`src/rtl/cache_pkg.sv`:
```
// Shared definitions for the cache miss handler.
//   state_t        : fill/store controller states
//   BLOCK_WORDS    : 16-bit words per cache block (counters are 3 bits wide)
//   MEM_LAT        : cycles from read request to mem_rvalid
//   TAG_HI/TAG_LO  : byte-address field holding the block base
//   WORD_HI/WORD_LO: byte-address field holding the word offset in a block
//   block_base()   : clears the offset bits of a byte address
package cache_pkg;

    localparam int ADDR_W      = 16;
    localparam int DATA_W      = 16;
    localparam int BLOCK_WORDS = 8;
    localparam int MEM_LAT     = 4;
    localparam int CNT_W       = 3;

    localparam int TAG_HI  = 15;
    localparam int TAG_LO  = 4;
    localparam int WORD_HI = 3;
    localparam int WORD_LO = 1;

    localparam logic [CNT_W-1:0] LAST_WORD = CNT_W'(BLOCK_WORDS - 1);

    typedef enum logic [2:0] {
        IDLE      = 3'd0,
        WRITE     = 3'd1,
        FILL_REQ  = 3'd2,
        FILL_WAIT = 3'd3,
        TAG       = 3'd4
    } state_t;

    function automatic logic [ADDR_W-1:0] block_base(input logic [ADDR_W-1:0] addr);
        return {addr[TAG_HI:TAG_LO], {TAG_LO{1'b0}}};
    endfunction

endpackage

```
`src/rtl/mem_req_arbiter.sv`:
```
// Fixed-priority select of the next memory transaction while the miss
// handler is idle: D-side load miss, then write-through store, then I-side miss.
//   d_miss, d_wr_req, i_miss : pending requests
//   grant_d_miss, grant_d_wr, grant_i_miss : one-hot (or all-zero) grant
module mem_req_arbiter (
    input  logic d_miss,
    input  logic d_wr_req,
    input  logic i_miss,
    output logic grant_d_miss,
    output logic grant_d_wr,
    output logic grant_i_miss
);

    assign grant_d_miss = d_miss;
    assign grant_d_wr   = ~d_miss & d_wr_req;
    assign grant_i_miss = ~d_miss & ~d_wr_req & i_miss;

endmodule

```
`src/rtl/cache_fill_fsm.sv`:
```
// Miss handler between the I/D caches and the shared pipelined main memory.
// Fetches 8-word blocks on a cache miss, streams them into the cache data
// array, writes the tag, and forwards write-through stores.
//   clk, rst                         : clock, async active-high reset
//   i_miss/_addr, d_miss/_addr       : miss requests, held until the tag write
//   d_wr_req/_addr/_data, d_wr_done  : write-through store handshake
//   fetch_stall, mem_stall           : pipeline stalls (combinational)
//   mem_en/wr/addr/wdata, mem_rvalid/rdata : main memory port
//   fill_we_i/d, fill_word/data/base : cache data-array write port
//   tag_we_i/d                       : tag write + valid set
module cache_fill_fsm
    import cache_pkg::*;
(
    input  logic              clk,
    input  logic              rst,
    input  logic              i_miss,
    input  logic [ADDR_W-1:0] i_miss_addr,
    input  logic              d_miss,
    input  logic [ADDR_W-1:0] d_miss_addr,
    input  logic              d_wr_req,
    input  logic [ADDR_W-1:0] d_wr_addr,
    input  logic [DATA_W-1:0] d_wr_data,
    output logic              fetch_stall,
    output logic              mem_stall,
    output logic              d_wr_done,
    output logic              mem_en,
    output logic              mem_wr,
    output logic [ADDR_W-1:0] mem_addr,
    output logic [DATA_W-1:0] mem_wdata,
    input  logic              mem_rvalid,
    input  logic [DATA_W-1:0] mem_rdata,
    output logic              fill_we_i,
    output logic              fill_we_d,
    output logic [CNT_W-1:0]  fill_word,
    output logic [DATA_W-1:0] fill_data,
    output logic [ADDR_W-1:0] fill_base,
    output logic              tag_we_i,
    output logic              tag_we_d
);

    state_t              state_reg, state_next;
    logic [CNT_W-1:0]    req_cnt_reg, req_cnt_next;
    logic [CNT_W-1:0]    rsp_cnt_reg, rsp_cnt_next;
    logic                side_d_reg, side_d_next;   // 1 = filling the D-cache
    logic [ADDR_W-1:0]   base_reg, base_next;
    logic                rsp_ok;

    logic grant_d_miss, grant_d_wr, grant_i_miss;

    mem_req_arbiter u_arb (
        .d_miss       (d_miss),
        .d_wr_req     (d_wr_req),
        .i_miss       (i_miss),
        .grant_d_miss (grant_d_miss),
        .grant_d_wr   (grant_d_wr),
        .grant_i_miss (grant_i_miss)
    );

    always_ff @(posedge clk or posedge rst) begin
        if (rst) begin
            state_reg   <= IDLE;
            req_cnt_reg <= '0;
            rsp_cnt_reg <= '0;
            side_d_reg  <= 1'b0;
            base_reg    <= '0;
        end else begin
            state_reg   <= state_next;
            req_cnt_reg <= req_cnt_next;
            rsp_cnt_reg <= rsp_cnt_next;
            side_d_reg  <= side_d_next;
            base_reg    <= base_next;
        end
    end

    always_comb begin
        state_next   = state_reg;
        req_cnt_next = req_cnt_reg;
        rsp_cnt_next = rsp_cnt_reg;
        side_d_next  = side_d_reg;
        base_next    = base_reg;
        rsp_ok       = 1'b0;
        mem_en       = 1'b0;
        mem_wr       = 1'b0;
        mem_addr     = '0;
        mem_wdata    = '0;
        d_wr_done    = 1'b0;
        fill_we_i    = 1'b0;
        fill_we_d    = 1'b0;
        fill_word    = '0;
        fill_data    = '0;
        tag_we_i     = 1'b0;
        tag_we_d     = 1'b0;

        case (state_reg)
            IDLE: begin
                if (grant_d_miss) begin
                    state_next   = FILL_REQ;
                    side_d_next  = 1'b1;
                    base_next    = block_base(d_miss_addr);
                    req_cnt_next = '0;
                    rsp_cnt_next = '0;
                end else if (grant_d_wr) begin
                    state_next = WRITE;
                end else if (grant_i_miss) begin
                    state_next   = FILL_REQ;
                    side_d_next  = 1'b0;
                    base_next    = block_base(i_miss_addr);
                    req_cnt_next = '0;
                    rsp_cnt_next = '0;
                end
            end
            WRITE: begin
                mem_en     = 1'b1;
                mem_wr     = 1'b1;
                mem_addr   = d_wr_addr;
                mem_wdata  = d_wr_data;
                d_wr_done  = 1'b1;
                state_next = IDLE;
            end
            FILL_REQ: begin
                mem_en       = 1'b1;
                mem_addr     = base_reg + {{(ADDR_W-CNT_W-1){1'b0}}, req_cnt_reg, 1'b0};
                req_cnt_next = req_cnt_reg + 1'b1;
                // Responses overlap the tail of the request burst.
                rsp_ok       = mem_rvalid;
                if (req_cnt_reg == LAST_WORD) begin
                    state_next = FILL_WAIT;
                end
            end
            FILL_WAIT: begin
                rsp_ok = mem_rvalid;
                if (mem_rvalid && rsp_cnt_reg == LAST_WORD) begin
                    state_next = TAG;
                end
            end
            TAG: begin
                tag_we_i   = ~side_d_reg;
                tag_we_d   = side_d_reg;
                state_next = IDLE;
            end
            default: state_next = IDLE;
        endcase

        if (rsp_ok) begin
            fill_we_i    = ~side_d_reg;
            fill_we_d    = side_d_reg;
            fill_word    = rsp_cnt_reg;
            fill_data    = mem_rdata;
            rsp_cnt_next = rsp_cnt_reg + 1'b1;
        end
    end

    assign fill_base   = base_reg;
    assign fetch_stall = i_miss & ~tag_we_i;
    assign mem_stall   = (d_miss & ~tag_we_d) | (d_wr_req & ~d_wr_done);

endmodule

```
`config.mk`:
```
export PLATFORM = ihp-sg13g2
export DESIGN_NAME = cache_fill_fsm
export DESIGN_NICKNAME = d
export VERILOG_FILES = /design/src/rtl/cache_pkg.sv /design/src/rtl/mem_req_arbiter.sv /design/src/rtl/cache_fill_fsm.sv
export SDC_FILE = /design/constraint.sdc
export NUM_CORES = 1
export LEC_CHECK = 0
export BUFFER_PORTS_ARGS = -buffer_cell sg13g2_buf_2
export CAP_MARGIN = 20
export CORE_MARGIN = 20
export CORE_UTILIZATION = 41
export DETAILED_ROUTE_END_ITERATION = 10
export GPL_TIMING_DRIVEN = 0
export MAX_ROUTING_LAYER = Metal4
export PLACE_DENSITY = 0.83
export SLEW_MARGIN = 5
export SYNTH_ARGS = -nofsm -noshare
export SYNTH_HDL_FRONTEND = slang
export SYNTH_SLANG_ARGS = --single-unit
```
`constraint.sdc`:
```
create_clock -name clk -period 1.2 [get_ports clk]
set_input_delay 0.36 -clock clk [delete_from_list [all_inputs] [get_ports clk]]
set_output_delay 0.36 -clock clk [all_outputs]
set_load 0.02 [all_outputs]
```
# Yosys cells after proc, flatten, opt, wreduce, memory -nomap -nowiden

Cells that the tools add are included.

Bits of input ports: 86
Register bits: 26

$add $sub $neg: 3
Bitwise logic cells: 13
Reductions and logical operators: 12
Muxes and demuxes: 29
Equal/unequal tests: 13

Operator list:

| kind                                                 | count |
|---|---|
| two-way mux 16 bit                                   | 5 |
| two-way mux 3 bit                                    | 11 |
| case mux 16 bit (2 select lines)                     | 1 |
| adder 16 x 4 -> 16 bit                               | 1 |
| AND reduction 3 bit                                  | 4 |
| two-way mux 1 bit                                    | 10 |
| equality test 3 bit (second input constant)          | 3 |
| != test 3 bit (second input constant)                | 3 |
| case mux 3 bit (3 select lines)                      | 1 |
| adder 3 x 1 -> 3 bit (second input constant)         | 2 |
| AND 1 bit                                            | 6 |
| equality test 3 x 2 -> 1 bit (second input constant) | 2 |
| != test 2 bit (second input constant)                | 3 |
| inverter 1 bit                                       | 6 |
| case mux 3 bit (2 select lines)                      | 1 |
| nonzero test 2 bit                                   | 3 |
| != test 4 bit (second input constant)                | 1 |
| OR reduction 2 bit                                   | 2 |
| equality test 3 x 1 -> 1 bit (second input constant) | 1 |
| zero test 3 bit                                      | 1 |
| nonzero test 3 bit                                   | 1 |
| logical AND 1 bit                                    | 1 |
| bitwise OR 1 bit                                     | 1 |

# Depth between registers and ports, before layout

Gate-level depths: netlist of the first run.

Depth after elaboration: 8
Depth in mapped cells: 6
Gate-level depth less buffers: 4

# Cells and area by module

Synthesis of the first run repeated with hierarchy kept, for this count alone.

Cells, all modules: 221
Area total of the unflattened synthesis: 2978.6 um^2

Modules (own cells, without submodules):

| module          | area an instance (um^2) | cells an instance | instances |
|---|---|---|---|
| cache_fill_fsm  | 2935.1                  | 217               | 1 |
| mem_req_arbiter | 43.5                    | 4                 | 1 |

# Worst setup path after synthesis of the first run

OpenSTA, ideal clock, no wires.

Path kind: input to output
Start: input mem_rvalid
End: output fill_data[0]
Arrival time: 807 ps
Stages: 4
Slack: 33 ps
Data required time: 840 ps
Cell sequence: and3_1 > buf_1 > buf_2 > and2_1

Longest elaborated chain between the ends: 2

Ends and longest elaborated chain:

| element            | RTL line              | source |
|---|---|---|
| start: declaration | cache_fill_fsm.sv:30  | `input logic mem_rvalid,` |
| two-way mux 1 bit  | cache_fill_fsm.sv:94  | `case (state_reg)` |
| two-way mux 16 bit | cache_fill_fsm.sv:144 | `if (rsp_ok) begin` |
| end: declaration   | cache_fill_fsm.sv:35  | `output logic [DATA_W-1:0] fill_data,` |

No other way between the ends.

# Worst setup path after layout of the first run

Start: register state_reg[0]
End: output mem_addr[14]

Longest elaborated chain between the ends: 2
Elaborated cells on any way between the ends: 3

Ends and longest elaborated chain:

| element                                                                      | RTL line             | source |
|---|---|---|
| start: declaration                                                           | cache_fill_fsm.sv:41 | `state_t state_reg, state_next;` |
| start signal: assignment                                                     | cache_fill_fsm.sv:67 | `state_reg <= state_next;` |
| equality test 3 x 2 -> 1 bit or equality test 3 x 1 -> 1 bit (tied branches) | cache_fill_fsm.sv:94 |  |
| case mux 16 bit (2 select lines) (*)                                         | cache_fill_fsm.sv:94 |  |
| end: declaration                                                             | cache_fill_fsm.sv:28 | `output logic [ADDR_W-1:0] mem_addr,` |

Every way passes the cells marked *; elsewhere a longest branch is shown, timed or not.

==> results of run 1 <==
==> layer usage <==
layer / vias to the layer above / track usage (%) / part of all wire, %
Metal3: 42 / 14.18 / 41
Metal2: 1003 / 25.05 / 57
Metal5: - / - / 0
Metal4: 0 / 0 / 1.4
Metal1: 1128 / - / -
==> layout by cell type, fill, tap and decap left out <==
cell,synthesis,layout
a21oi_1,21,21
a22oi_1,15,15
a21o_1,2,2
buf_1,8,28
nor3_1,5,4
buf_16,1,6
buf_8,8,56
nand3b_1,1,1
nor2_1,6,6
mux2_1,2,2
nor2_2,1,1
and2_2,0,9
nand2_2,0,1
nand2b_1,2,2
nand2_1,18,17
inv_1,19,19
nand3_1,4,4
nor3_2,0,1
nand4_1,2,2
buf_4,2,10
tielo,1,4
nor2b_1,16,15
or2_1,2,2
o21ai_1,16,16
and3_2,0,1
buf_2,2,111
nor2b_2,2,3
and2_1,39,30
a221oi_1,1,1
dfrbpq_2,0,3
dfrbpq_1,22,19
inv_2,0,2
==> cells by family after synthesis <==
| kind of cell | count (synthesis) | synth area share [%] |
|---|---|---|
| flops | 22 | 36.20 |
| other cells | 1 | 0.2438 |
| simple gates | 99 | 29.38 |
| mux | 2 | 1.219 |
| buf+inv | 40 | 14.87 |
| compound gates | 55 | 18.08 |
==> synth_stat cells <==
library cell and number:
nor2_1 6, nor3_1 5, nor2_2 1, nand3b_1 1, a22oi_1 15, buf_2 2, mux2_1 2, nor2b_2 2
and2_1 39, nand4_1 2, a21o_1 2, nand3_1 4, nand2_1 18, dfrbpq_1 22, buf_16 1, and3_1 1
buf_1 8, o21ai_1 16, tielo 1, inv_1 19, a221oi_1 1, nor2b_1 16, buf_4 2, buf_8 8
nand2b_1 2, a21oi_1 21, or2_1 2
==> final timing paths <==
check | start | endpoint
worst max register to register | state_reg[2] | fill_base[5]
min in group asynchronous | rst | state_reg[1]
worst max-delay path | state_reg[0] | mem_addr[14]
worst min register to register | fill_base[8] | fill_base[8]
worst min-delay path | fill_base[8] | fill_base[8]
max in group asynchronous | rst | fill_base[9]
==> final cells by class <==
cell class	instances	area (um2)	share of cell area, %
timing repair buffer	188	2538	44.85
multi-input combinational	156	1481	26.16
sequential	22	1083	19.14
buffer	18	337.5	5.963
inverter	19	107.1	1.892
clock buffer	5	72.58	1.282
tie	4	29.03	0.5130
clock inverter	2	10.89	0.1924
==> per-stage QoR <==
stage | hold slack, ns | worst slack, ns | TNS, ns | total power, W | cells
after CTS | 0.3050 | -0.2381 | -11.42 | 0.003652 | 409
after global routing | 0.3310 | -0.3278 | -16.79 | 0.003997 | 414
final | 0.3047 | -0.2622 | -12.76 | 0.003821 | 414
after global placement | 0.2874 | -0.1507 | -3.997 | 0.002942 | 371
after floorplan | 0.2966 | 0.03308 | 0 | 0.002391 | 222
after detailed placement | 0.2918 | -0.4739 | -16.70 | 0.002997 | 389
==> repair_timing <==
item,CTS,global route
setup endpoints to repair,72,70
hold buffers,0,0
pin swaps,32,6
resized for setup,79,22
setup buffers,16,7
==> power by group through the flow <==
stage | sequential, W | combinational (W) | clock, W
after global routing | 0.00156 | 0.00209 | 0.000356
final | 0.00154 | 0.00196 | 0.000326
after global placement | 0.00154 | 0.00140 | 0
after detailed placement | 0.00154 | 0.00146 | 0
after floorplan | 0.00158 | 0.000813 | 0
after CTS | 0.00153 | 0.00180 | 0.000322
==> worst min-delay path: stages (launching register included) <==
cell      delay, ns
dfrbpq_1       0.19
nand2_1        0.04
o21ai_1        0.04
==> flow_summary_export.csv, run 1 <==
group,metric,value,unit
synth,synth_top_area_share,36.20,%
routing,wl_metal3,4697,um
synth,netlist_area,2977,um2
timing,min_period,1.462,ns
synth,synth_top_area_cell,"dfrbpq_1",
critical_path,endpoint_kind,"primary output",
critical_path,critPathMaxStageDelay,0.20,ns
timing,fin_ws,-0.2622,ns
die,die_area,15680,um2
clock_tree,cts_tree,"built",
synth,yosys_warnings,1,
final_layout,drive_gt1_share,49.28,%
critical_path,r2r_cells,10,
final_layout,final_area,5659,um2
die,io_pins,162,
final_layout,n_antenna_cell,0,
synth,synth_top_cells_by_area,"dfrbpq_1 (36%), and2_1 (12%), a21oi_1 (6.4%), buf_8 (6.3%), a22oi_1 (5.5%)",
power,p_int,0.002592,W
routing,routedLengthmetal2,6541,um
power,p_switching,0.001229,W
critical_path,cp.required,0.84,ns
placement,dp_hpwl,8468,um
clock_tree,clock_sinks,22,
routing,routedWlPerCell,27.52,um
placement,port_buffers,149,
critical_path,cp_max_fo,8,
critical_path,path_depth,8,
synth,synth-seq-area-share,36.20,%
die,nWellTaps,0,
timing,setup_viol,60,
synth,avgSynthCellArea,13.60,um2
timing,rsz0062_at_grt,"yes",
routing,first_pass_iters,4,
clock_tree,clock_latency,0.19,ns
routing,drc,0,
clock_tree,root_buffer,"buf_4",
final_layout,areaGrowthSynthToFinish,90.07,%
placement,placed_area,4482,um2
critical_path,path_delay_family,"buffers and inverters",
global_routing,grt_max_degree,9,
timing,hold_viol_final,0,
timing,slew_violations,0,
power,p_per_area,675.1,nW/um2
routing,dr.first_iter.drc_count,103,
power,p_leak,149.0,nW
timing,drv_fanout,0,
timing,worst_slew_pin_slew,0.2416,ns
clock_tree,clk_path_buf_depth,2,
timing,period_share,121.8,%
critical_path,setup.worst_path.start_class,"flip-flop",
final_layout,largest_register_ffs,12,
global_routing,grt_usage,13.18,%
critical_path,crit_arrival,1.10,ns
power,combPwrFrac,51.3,%
die,die_h,125.2,um
critical_path,slowest_stage,"dfrbpq_2",
critical_path,path_class,"reg2out",
power,clock_power_share,8.5,%
global_routing,grt.overflow.total,0,
timing,relSlewSlack,90.36,%
hold_path,hold_depth,2,
final_layout,nets,500,
final_layout,n_fill_cell,232,
routing,via_per_inst,5.249,
run,max_cap_viol_count,0,
synth,postSynthCellCount,219,
status,violations,"negative setup slack",
critical_path,crit_buf_inv,5,
timing,maxClockFrequency,683.9,MHz
global_routing,antenna_found_initial,0,
routing,wirelength,11390,um
power,vdd_drop_max,7.181,mV
global_routing,grt_pass1_vias,2262,
die,die-width,125.2,um
die,row_count,21,
final_layout,fin_util,83.91,%
timing,clock_skew,0.004021,ns
routing,metal4WireLength,155,um
critical_path,r2r_slack,0.03,ns
clock_tree,clkTransAtPathRegs,0.05,ns
synth,ys_types,27,
hold_path,hold_path.class,"reg2reg",
status,status,"finished, violations left",
power,swShare,32.16,%
power,p_seq_share,40.2,%
clock_tree,h-tree-depth,2,
routing,vias,2173,
routing,ant_nets,0,
die,initial_utilization,44.15,%
synth,synth_seq_cells,22,
global_routing,grt_pass1_wl,16360,um
placement,routabilityCongestion,0.7525,
clock_tree,cts_buffers,5,
die,core_area,6744,um2
critical_path,cp_cell_sequence,"nor2b_2 -> nor2b_2 -> buf_8 -> buf_16 -> buf_16 -> a22oi_1 -> inv_1 -> buf_8",
Note: power is estimated with default switching activity, not from simulation.
==> inputs of run 2 (changes only) <==
Settings changed: CORE_ASPECT_RATIO set to 0.9, RECOVER_POWER set to 100.
Clock period 1.2 ns to 1.5 ns, I/O delays scaled along.
==> run 2 against run 1 <==
Against the previous run: cell area fell by 2.7%; via count is 1.6% higher; register-to-register slack lost 0.05 ns; flip-flop and latch count unchanged; total power shrank 22%; global-route usage up 0.28 points; the run still ends with negative setup slack unresolved; largest power group unchanged.
==> flow_summary_export.csv, run 2 (synthesis gave the netlist of run 1 again) <==
group,metric,value,unit
clock_tree,h-tree-depth,2,
global_routing,grt_pass1_wl,16310,um
global_routing,grt.overflow.total,0,
placement,dp_hpwl,8808,um
run,max_cap_viol_count,0,
power,vdd_drop_max,7.880,mV
routing,routedWlPerCell,29.37,um
final_layout,nets,499,
status,violations,"negative setup slack",
routing,first_pass_iters,4,
placement,placed_area,4482,um2
clock_tree,cts_buffers,5,
timing,hold_viol_final,0,
clock_tree,clock_sinks,22,
critical_path,cp_common_cell,"buf_8",
critical_path,endpoint_kind,"primary output",
timing,relSlewSlack,89.45,%
final_layout,areaGrowthSynthToFinish,85.01,%
placement,port_buffers,149,
power,p_leak,145.2,nW
die,die_h,120.8,um
critical_path,setup.worst_path.start_class,"flip-flop",
die,io_pins,162,
timing,drv_fanout,0,
clock_tree,cts_tree,"built",
final_layout,largest_register_ffs,12,
final_layout,n_antenna_cell,0,
clock_tree,clock_latency,0.19,ns
clock_tree,root_buffer,"buf_4",
global_routing,antenna_found_initial,0,
die,row_count,20,
status,status,"finished, violations left",
die,initial_utilization,44.11,%
critical_path,slowest_stage,"dfrbpq_2",
critical_path,cp_cell_sequence,"nor2b_2 -> nor2b_2 -> buf_8 -> buf_16 -> buf_8 -> a22oi_1 -> inv_1 -> buf_8",
die,core_area,6750,um2
final_layout,drive_gt1_share,42.86,%
final_layout,fin_util,81.61,%
timing,setup_viol,40,
timing,setup-tns-final,-1.303,ns
global_routing,grt_usage,13.46,%
final_layout,multi_input_area,1461,um2
timing,clock_skew,0.004433,ns
global_routing,grt_pass1_vias,2160,
power,p_int,0.002009,W
final_layout,register_area,1083,um2
final_layout,n_fill_cell,279,
critical_path,crit_arrival,1.14,ns
critical_path,cp_max_fo,6,
clock_tree,clk_path_buf_depth,2,
final_layout,layout_commonest_cell,"buf_2",
routing,dr.first_iter.drc_count,117,
timing,worst_slew_pin_slew,0.2645,ns
timing,fin_ws,-0.09356,ns
routing,wirelength,12130,um
timing,slew_violations,0,
routing,drc,0,
critical_path,cp.required,1.05,ns
clock_tree,clkTransAtPathRegs,0.05,ns
final_layout,final_cell_mix,"buf_2 (112), buf_1 (44), and2_1 (35)",
timing,maxClockFrequency,627.5,MHz
routing,via_per_inst,5.346,
critical_path,path_class,"reg2out",
power,clock_power_share,8.5,%
routing,ant_nets,0,
timing,rsz0062_at_grt,"yes",
routing,vias,2208,
timing,min_period,1.594,ns
power,combPwrFrac,50.3,%
critical_path,critPathMaxStageDelay,0.21,ns
die,die-width,129.8,um
die,die_area,15690,um2
power,p_per_area,544.1,nW/um2
placement,routabilityCongestion,0.7760,
critical_path,path_delay_family,"buffers and inverters",
timing,period_share,106.2,%
power,p_switching,0.0009877,W
final_layout,final_area,5509,um2
power,swShare,32.95,%
die,nWellTaps,0,
hold_path,hold_path.class,"reg2reg",
global_routing,grt_max_degree,9,
power,p_seq_share,41.2,%
critical_path,crit_buf_inv,5,
## run 2: layout make-up
type / instances / area share, %
multi-input combinational: 156 / 26.52
timing repair buffer: 187 / 42.29
buffer: 18 / 7.576
clock inverter: 2 / 0.1976
clock buffer: 5 / 1.318
inverter: 19 / 1.910
tie: 4 / 0.5270
sequential: 22 / 19.66
## run 2: worst paths after layout
path                            depth (start not counted)       endpoint          from  slack [ns]
worst max-delay path                                    8    mem_addr[2]  state_reg[0]       -0.09
worst min-delay path                                    2   fill_base[7]  fill_base[7]        0.30
worst max register to register                          9   fill_base[4]  state_reg[0]       -0.02
worst min register to register                          2   fill_base[7]  fill_base[7]        0.30
max in group asynchronous                               4  fill_base[12]           rst        0.60
min in group asynchronous                               3   state_reg[2]           rst        0.59
## run 2: what timing repair did
action                                 4_1_cts  5_1_grt
gates resized for setup                     56       25
endpoints found under the hold margin        0        0
setup buffers                               14        6
hold buffers                                 0        0
setup endpoints to repair                   53       51
pin swaps                                   19        8
## run 2: layer usage
metal	vias up	routed length (um)	global-route usage [%]
Metal2	1029	6665	25.55
Metal1	1116	-	-
Metal3	63	5139	14.42
Metal4	0	326	0
Metal5	-	0	-
## run 2: power by group through the flow
stage | sequential [W] | combinational, W | clock [W]
final | 0.00123 | 0.00151 | 0.000255
after global routing | 0.00125 | 0.00160 | 0.000275
after CTS | 0.00123 | 0.00142 | 0.000258
after detailed placement | 0.00124 | 0.00117 | 0
after global placement | 0.00124 | 0.00112 | 0
after floorplan | 0.00126 | 0.000651 | 0
## run 2: tightest hold or removal path, delay by kind of cell (launching register included)
family	cells	cell delay, ns
AND/OR/NAND/NOR	1	0.04
AO/OA/AOI/OAI	1	0.04
flip-flops	1	0.19
## run 2: stage by stage
stage / setup slack (ns) / hold WS (ns) / instances / total power [W]
2_1_floorplan: 0.1531 / 0.2966 / 222 / 0.001913
3_5_place_dp: -0.2688 / 0.2924 / 389 / 0.002411
3_3_place_gp: -0.04488 / 0.2872 / 371 / 0.002354
5_1_grt: -0.1455 / 0.3197 / 413 / 0.003132
6_report: -0.09356 / 0.3023 / 413 / 0.002997
4_1_cts: -0.02965 / 0.3059 / 407 / 0.002908
==> inputs of run 3 (changes only) <==
Settings changed: SKIP_LAST_GASP set to 1.
==> run 3 against run 2 <==
Against the previous run: the flow still finishes with violations (negative setup slack); total power fell by 0.32%; sequential power barely moved; routed wire length rose by 0.40%; combinational power barely moved; highest routed layer unchanged; die area did not move; first-iteration DRC count fell by 7.7%; maximum frequency rose by 1.0%; non-clock buffer count did not move; critical path depth fell by 2; register-to-register slack barely moved.
==> flow_summary_export.csv, run 3 (synthesis gave the netlist of run 1 again) <==
group,metric,value,unit
die,die-width,129.8,um
power,p_seq_share,41.3,%
critical_path,cp_max_fo,3,
critical_path,crit_arrival,1.13,ns
global_routing,grt_pass1_vias,2160,
placement,post-place-ws,-0.2688,ns
clock_tree,cts_tree,"built",
placement,dp_hpwl,8808,um
timing,clock_skew,0.003835,ns
die,io_pins,162,
final_layout,multi_input_area,1461,um2
clock_tree,clock_latency,0.19,ns
die,nWellTaps,0,
critical_path,setup.worst_path.start_class,"flip-flop",
routing,first_pass_iters,4,
global_routing,grt_usage,13.46,%
power,swShare,32.90,%
die,die_h,120.8,um
die,row_count,20,
timing,slew_violations,0,
global_routing,grt.overflow.total,0,
final_layout,final_cell_mix,"buf_2 (112), buf_1 (44), and2_1 (35)",
die,initial_utilization,44.11,%
timing,drv_fanout,0,
clock_tree,clock_sinks,22,
routing,dr.first_iter.drc_count,108,
power,p_per_area,544.5,nW/um2
timing,rsz0062_at_grt,"yes",
clock_tree,clk_path_buf_depth,2,
die,core_area,6750,um2
clock_tree,root_buffer,"buf_4",
timing,hold_viol_final,0,
global_routing,grt_pass1_wl,16310,um
clock_tree,clkTransAtPathRegs,0.04,ns
timing,relSlewSlack,88.94,%
timing,setup_viol,40,
final_layout,layout.cells.non_filler,413,
final_layout,largest_register_ffs,12,
routing,vias,2205,
power,p_int,0.002004,W
final_layout,n_fill_cell,285,
status,violations,"negative setup slack",
power,p_leak,145.4,nW
critical_path,path_class,"reg2out",
timing,fin_ws,-0.07717,ns
placement,port_buffers,149,
critical_path,critPathMaxStageDelay,0.20,ns
critical_path,cp_common_cell,"buf_1",
power,combPwrFrac,50.2,%
die,die_area,15690,um2
final_layout,nets,499,
clock_tree,cts_buffers,5,
power,clock_power_share,8.5,%
routing,wirelength,12180,um
critical_path,path_delay_family,"simple AND/OR/NAND/NOR gates",
final_layout,fin_util,81.29,%
critical_path,endpoint_kind,"primary output",
placement,dp.cells,389,
power,vdd_drop_max,7.880,mV
final_layout,drive_gt1_share,42.86,%
clock_tree,postCtsHoldBufs,0,
timing,maxClockFrequency,634.0,MHz
status,status,"finished, violations left",
routing,ant_nets,0,
routing,routedWlPerCell,29.49,um
critical_path,slowest_stage,"dfrbpq_2",
final_layout,areaGrowthSynthToFinish,84.28,%
timing,period_share,105.1,%
final_layout,layout_commonest_cell,"buf_2",
final_layout,n_antenna_cell,0,
placement,routabilityCongestion,0.7760,
run,max_cap_viol_count,0,
routing,via_per_inst,5.339,
routing,drc,0,
power,p_switching,0.0009830,W
hold_path,hold_path.class,"reg2reg",
critical_path,crit_buf_inv,3,
global_routing,antenna_found_initial,0,
final_layout,register_area,1083,um2
clock_tree,h-tree-depth,2,
critical_path,cp_cell_sequence,"buf_1 -> buf_1 -> nor3_1 -> nand2_1 -> a21o_1 -> buf_2",
timing,min_period,1.577,ns
global_routing,grt_max_degree,9,
critical_path,cp.required,1.05,ns
timing,worst_slew_pin_slew,0.2772,ns
## run 3: changes by cell type in the layout (fill, tap and decap cells not counted)
cell / before / now
buf_8: 33 / 34
buf_16: 13 / 12
## run 3: power groups by stage
stage	Sequential, W	Combinational [W]	Clock [W]
after floorplan	0.00126	0.000651	0
after global placement	0.00124	0.00112	0
after detailed placement	0.00124	0.00117	0
after CTS	0.00123	0.00142	0.000258
after global routing	0.00125	0.00159	0.000275
final	0.00123	0.00150	0.000254
## run 3: path summary, 6_finish.rpt
path,start,endpoint,slack (ns),depth (start not counted)
max,state_reg[0],mem_stall,-0.08,6
min,fill_base[5],fill_base[5],0.30,2
max reg2reg,state_reg[0],fill_base[4],-0.03,9
min reg2reg,fill_base[5],fill_base[5],0.30,2
min in group asynchronous,rst,state_reg[2],0.59,3
max in group asynchronous,rst,fill_base[12],0.60,4
## run 3: repair_timing
action,4_1_cts,5_1_grt
endpoints found under the hold margin,0,0
setup buffers,14,6
pin swaps,19,7
endpoints found under the setup margin,53,51
resized for setup,56,24
## run 3: area by class of cell
type                            instances  area share [%]
Clock inverter                          2          0.1984
Buffer                                 18           7.606
Multi-Input combinational cell        156           26.62
Inverter                               19           1.918
Sequential cell                        22           19.74
Clock buffer                            5           1.323
Tie cell                                4          0.5291
Timing Repair Buffer                  187           42.06
## run 3: through the flow
step           TNS (ns)  instance area [um2]  hold slack, ns  total power [W]
6_report         -1.502                 5487          0.3021         0.002988
3_5_place_dp     -5.822                 4482          0.2924         0.002411
5_1_grt          -3.704                 5487          0.3197         0.003123
2_1_floorplan         0                 2999          0.2966         0.001913
3_3_place_gp    -0.4624                 4351          0.2872         0.002354
4_1_cts         -0.2202                 5207          0.3059         0.002908
## run 3: tightest hold or removal path, cell delays in order (launching register included)
cell and delay (ns):
dfrbpq_1 0.19, nand2_1 0.04, o21ai_1 0.04
## run 3: routing by layer
layer / wire, um / global-route usage, %
Metal2: 6738 / 25.55
Metal3: 5180 / 14.42
Metal4: 260 / 0
Metal5: 0 / -
